## config.mk

```make
export PLATFORM = ihp-sg13g2
export DESIGN_NAME = csr_op_unit
export DESIGN_NICKNAME = d
export VERILOG_FILES = /design/src/rtl/csr_op_unit.sv
export SDC_FILE = /design/constraint.sdc
export NUM_CORES = 1
export LEC_CHECK = 0
export BUFFER_PORTS_ARGS = -buffer_cell sg13g2_buf_4
export CORE_MARGIN = 35
export CORE_UTILIZATION = 55
export DETAILED_ROUTE_END_ITERATION = 10
export HOLD_SLACK_MARGIN = 0.02
export MAX_ROUTING_LAYER = Metal4
export PLACE_DENSITY = 0.87
export SKIP_LAST_GASP = 1
export SLEW_MARGIN = 20
export SYNTH_ARGS = -nofsm -noshare
export SYNTH_HDL_FRONTEND = slang
export SYNTH_SLANG_ARGS = --single-unit
```

## constraint.sdc

```tcl
create_clock -name phi2 -period 2.28 [get_ports phi2]
set_input_delay 0.342 -clock phi2 [delete_from_list [all_inputs] [get_ports phi2]]
set_output_delay 0.342 -clock phi2 [all_outputs]
set_load 0.1 [all_outputs]
```

## src/rtl/csr_op_unit.sv

```systemverilog
// Zicsr sequencer between execute and the CSR file: reads the CSR, conditionally
// writes the modified value, and returns the old value for rd or flags a fault.
//
// state | meaning
// IDLE  | waiting for start; all strobes low
// READ  | csr_read high, old value captured at the edge, access checks evaluated
// WRITE | csr_write high (unless killed) with the computed write data
// DONE  | one-cycle completion pulse carrying result and rd write-back
// FAULT | one-cycle illegal-instruction pulse; no write was issued
module csr_op_unit #(
  parameter int XLEN = 64
) (
  input  logic            phi2,
  input  logic            rst,
  input  logic            start,
  input  logic [2:0]      funct3,
  input  logic [11:0]     csr_num,
  input  logic [4:0]      src_idx,
  input  logic [XLEN-1:0] rs1_val,
  input  logic [4:0]      rd_idx,
  input  logic            kill,
  output logic            busy,
  output logic            done,
  output logic            rd_we,
  output logic [4:0]      rd_addr,
  output logic [XLEN-1:0] result,
  output logic            illegal,
  output logic [11:0]     csr_addr,
  output logic            csr_read,
  output logic            csr_write,
  output logic [XLEN-1:0] csr_wdata,
  input  logic [XLEN-1:0] csr_rdata,
  input  logic            csr_invalid
);

  typedef enum logic [2:0] {
    IDLE  = 3'd0,
    READ  = 3'd1,
    WRITE = 3'd2,
    DONE  = 3'd3,
    FAULT = 3'd4
  } state_t;

  state_t state, state_nxt;

  // Only the op kind (RW/RS/RC) is kept; funct3[2] is consumed when the operand is picked.
  logic [1:0]      op_q;
  logic [11:0]     csr_q;
  logic [4:0]      src_q;
  logic [4:0]      rd_q;
  logic [XLEN-1:0] opnd_q;
  logic [XLEN-1:0] old_q;

  logic            accept;
  logic            do_write;
  logic [XLEN-1:0] wdata_calc;

  assign accept = (state == IDLE) && start && !kill;

  // Set/clear forms with a zero source index are pure reads, whatever rs1 holds.
  assign do_write = (op_q == 2'b01) || (src_q != 5'd0);

  always_comb begin
    case (op_q)
      2'b10:   wdata_calc = old_q | opnd_q;
      2'b11:   wdata_calc = old_q & ~opnd_q;
      default: wdata_calc = opnd_q;
    endcase
  end

  always_ff @(posedge phi2 or negedge rst) begin
    if (!rst) begin
      state  <= IDLE;
      op_q   <= 2'b00;
      csr_q  <= 12'd0;
      src_q  <= 5'd0;
      rd_q   <= 5'd0;
      opnd_q <= '0;
      old_q  <= '0;
    end else begin
      state <= state_nxt;
      if (accept) begin
        op_q   <= funct3[1:0];
        csr_q  <= csr_num;
        src_q  <= src_idx;
        rd_q   <= rd_idx;
        opnd_q <= funct3[2] ? {{(XLEN-5){1'b0}}, src_idx} : rs1_val;
      end
      if (state == READ) begin
        old_q <= csr_rdata;
      end
    end
  end

  always_comb begin
    state_nxt = state;
    busy      = (state != IDLE);
    done      = 1'b0;
    illegal   = 1'b0;
    rd_we     = 1'b0;
    rd_addr   = 5'd0;
    result    = '0;
    csr_addr  = 12'd0;
    csr_read  = 1'b0;
    csr_write = 1'b0;
    csr_wdata = '0;
    case (state)
      IDLE: begin
        if (accept) begin
          state_nxt = (funct3[1:0] == 2'b00) ? FAULT : READ;
        end
      end
      READ: begin
        csr_read = 1'b1;
        csr_addr = csr_q;
        if (kill) begin
          state_nxt = IDLE;
        end else if (csr_invalid || (do_write && (csr_q[11:10] == 2'b11))) begin
          state_nxt = FAULT;
        end else begin
          state_nxt = do_write ? WRITE : DONE;
        end
      end
      WRITE: begin
        csr_addr  = csr_q;
        csr_wdata = wdata_calc;
        // kill gates the strobe combinationally so a flushed op never commits.
        csr_write = !kill;
        state_nxt = kill ? IDLE : DONE;
      end
      DONE: begin
        done      = 1'b1;
        result    = old_q;
        rd_addr   = rd_q;
        rd_we     = (rd_q != 5'd0);
        state_nxt = IDLE;
      end
      FAULT: begin
        illegal   = 1'b1;
        state_nxt = IDLE;
      end
      default: state_nxt = IDLE;
    endcase
  end

endmodule

```

==> run summary <==
crit path time final = 2001 ps
Setup Fix Bufs, Post-CTS = 0
Netlist cell types = 25
register clock-pin slew on the reported worst setup and hold paths = 30 ps
number of clock sinks = 155
Horiz. Die Dim = 231.7 microns
warnings from Yosys = 1
Clock Tree Buf Depth = 3
critical path capture point = csr_wdata[14]
failing checks = max-fanout violations
leakage power = 524.7 nW
nets in the synthesized netlist = 972
via count of the first global-routing pass = 7310
Crit path buffers/inverters = 4
antenna diode count = 0
ratio of routed vias to standard cells = 5.841
antenna-violating nets left = 0
number of buffer cells added on primary ports = 308
total vias in the final route = 7214
CP Capture Type = primary output
Floorplan Core Area = 25600 sq um
number of filler cells placed in the layout = 950
Internal Pwr Total = 7.888 mW
Initial Utilization = 56.19%
violation count after the first detailed-routing iteration = 452
pins over their fanout limit = 1
Post-DP HPWL = 35.01 mm
Top Ports = 309
count of cells resized by post-cts repair = 0
tapcell count = 0
skew final = 5.563 ps
combinational share of power = 19.7%
clock group share of total power = 29.2%
Clk Latency, worst-skew pair = 370 ps
number of hold buffers added after CTS = 0
worst reg-to-reg setup slack = 730 ps
Inst Count DP = 1181
proportion of total power due to net switching = 23.23%
max cap viols = 0
critical setup path kind = reg -> out
cells along the critical path = buf_1, buf_1, buf_1, nor2b_1, a22oi_1, nor2_1, buf_4
number of design rule violations left after detail routing = 0
relative contribution of sequential cells to total power = 51.1%
R2R Path End = opnd_q[30]
worst slew pin tran = 474.2 ps
Crit path max-delay family = buffers and inverters
Die Footprint = 53700 sq um
layout net count = 1390
first-pass iteration count of the detailed router = 4
first-pass GRT wire length = 61.34 mm
master cell of the clock root buffer = buf_8
number of register bits inferred by synthesis = 155
GR Overflow Total = 0
synthesis-to-finish area growth = 43.80%
Clock H-tree levels = 5
Post-Route WL = 42.57 mm
total power density per cell area = 496.7 nW/um^2
die height = 231.7 microns
Rel. slew slack = 81.09%
cell type contributing the most total cell area after synthesis = dfrbpq_1
Layout Cell Area excl Fill = 20690 sq um
count of mapped cells out of synthesis = 814
area of the multi-input gates = 6064 sq um
net switching power figure = 2.387 mW
Avg Inst Size Synth = 17.67 sq um
main area contributors after synthesis = dfrbpq_1 (53%), mux2_1 (11%), and2_1 (5.2%)
routed length per instance = 34.47 microns
library cell appearing most often on the critical path = buf_1
row count = 42
critical register-to-register path startpoint = state[0]
Seq/Total Area, Yosys = 52.79%
FF/Latch Area = 7593 sq um
number of antenna violations at the first check in global routing = 0
CP required = 1940 ps
pin count of the biggest net entering global routing = 17
RD Place Congestion = 0.7479
unrepaired setup endpoints after global routing = false
post-synthesis instance area = 14390 sq um
kind of path behind the tightest hold check = in -> reg
Critical path origin = op_q[1]
critical path peak fanout = 8
outcome = finished with violations
data arrival time of the critical path = 1660 ps
max-slew violation count = 0
crit-path max cell delay = 250 ps
slowest stage cell, crit path = dfrbpq_1
global-route total usage across every layer = 14.19%
max frequency = 499.7 MHz
share of Yosys cell area claimed by the top area cell type = 52.79%
Register-to-Register Path Depth = 6
fraction of layout instances using a drive strength above 1 = 30.93%
CTS Buf Count = 49
post-route setup TNS = 0 ps
non-filler cells, final = 1235
CTS tree = done
Final Cycle Share = 87.77%
final setup violating endpoints = 0
final hold violation count = 0
worst voltage drop across the vdd grid = 0.01103 V
startpoint type of the worst setup path = register
number of cells on the critical path = 7
total cell area at the placement stage = 19150 sq um
[worst register-to-register path, stage delays in order, from the launching register on]
cell and delay, ps:
dfrbpq_1 230, nor2_2 130, nand4_1 440, buf_4 210
buf_1 130, buf_1 130, o21ai_1 130
[cells in the mapped netlist, drive strengths merged]
master    n
a21o      1
a21oi     5
a22oi    66
and2     82
and3      1
buf      64
dfrbpq  155
inv       4
mux2     88
nand2    68
nand2b   63
nand3     1
nand4     1
nor2     71
nor2b    69
nor3      5
nor4      3
o21ai    65
or3       1
xnor2     1
[per-layer routing]
layer,GRT usage [%],routed length [microns],up-vias
Metal5,-,0,-
Metal4,0.08689,897,0
Metal3,15.43,18040,143
Metal2,26.75,23630,3361
Metal1,-,-,3710
[layout by cell type (no fill, tap or decap)]
cell	n
and3_1	1
nor2_1	69
o21ai_1	65
buf_4	319
buf_1	101
buf_16	16
a21oi_1	5
nand3_1	1
nand2b_2	1
a21o_1	1
or3_1	1
and2_1	82
buf_8	34
nor3_1	5
nand2_1	68
nand2b_1	62
nand4_1	1
xnor2_1	1
nor2_2	2
dfrbpq_1	155
a22oi_1	66
buf_2	10
mux2_1	88
nor4_1	3
nor2b_1	69
inv_1	9
[stage by stage]
step / hold WS, ps / power, mW / util [%] / setup slack (ps)
floorplan: 273.1 / 6.573 / - / 649.8
global placement: 282.8 / 7.189 / 74.77 / 641.1
finish: 136.8 / 10.28 / 80.80 / 278.9
global route: 109.7 / 10.67 / 80.80 / 76.16
detailed placement: 287.8 / 7.262 / 74.80 / 463.0
CTS: 118.7 / 10.29 / 80.78 / 52.76
[cell type report]
| cell class | count | share of cell area, % |
|---|---|---|
| clock inverter | 5 | 0.1316 |
| timing repair buffer | 431 | 26.48 |
| multi-input combinational | 591 | 29.31 |
| clock buffer | 49 | 7.271 |
| sequential | 155 | 36.70 |
| inverter | 4 | 0.1052 |
[cell families (layout without fill, tap and decap cells)]
family | after synthesis | after routing | synth area share [%]
simple gates | 365 | 365 | 21.43
flops | 155 | 155 | 52.79
buf+inv | 68 | 489 | 5.096
xor+xnor | 1 | 1 | 0.1009
mux | 88 | 88 | 11.10
compound gates | 137 | 137 | 9.481
[flip-flops by register name, indices dropped and copies added, names as in the netlist]
| register | cells |
|---|---|
| old_q | 64 |
| opnd_q | 64 |
| csr_q | 12 |
| rd_q | 5 |
| src_q | 5 |
| state | 3 |
| op_q | 2 |
[power groups by stage]
stage / Combinational [mW] / Clock, mW / Sequential (mW)
2_1_floorplan: 1.48 / 0 / 5.09
3_3_place_gp: 1.94 / 0 / 5.25
3_5_place_dp: 1.99 / 0 / 5.28
4_1_cts: 2.02 / 3.02 / 5.25
5_1_grt: 2.19 / 3.15 / 5.33
6_report: 2.02 / 3.00 / 5.25
[worst min path at each step]
stage	start	endpoint	slack [ps]	cells after the start
final	kill	state[0]	140	2
after global routing	kill	state[0]	110	2
after CTS	kill	state[0]	120	2
after detailed placement	opnd_q[5]	opnd_q[5]	290	2
after global placement	opnd_q[5]	opnd_q[5]	280	2
after floorplan	opnd_q[10]	opnd_q[10]	270	2
Power figures use the tool's default switching activity.
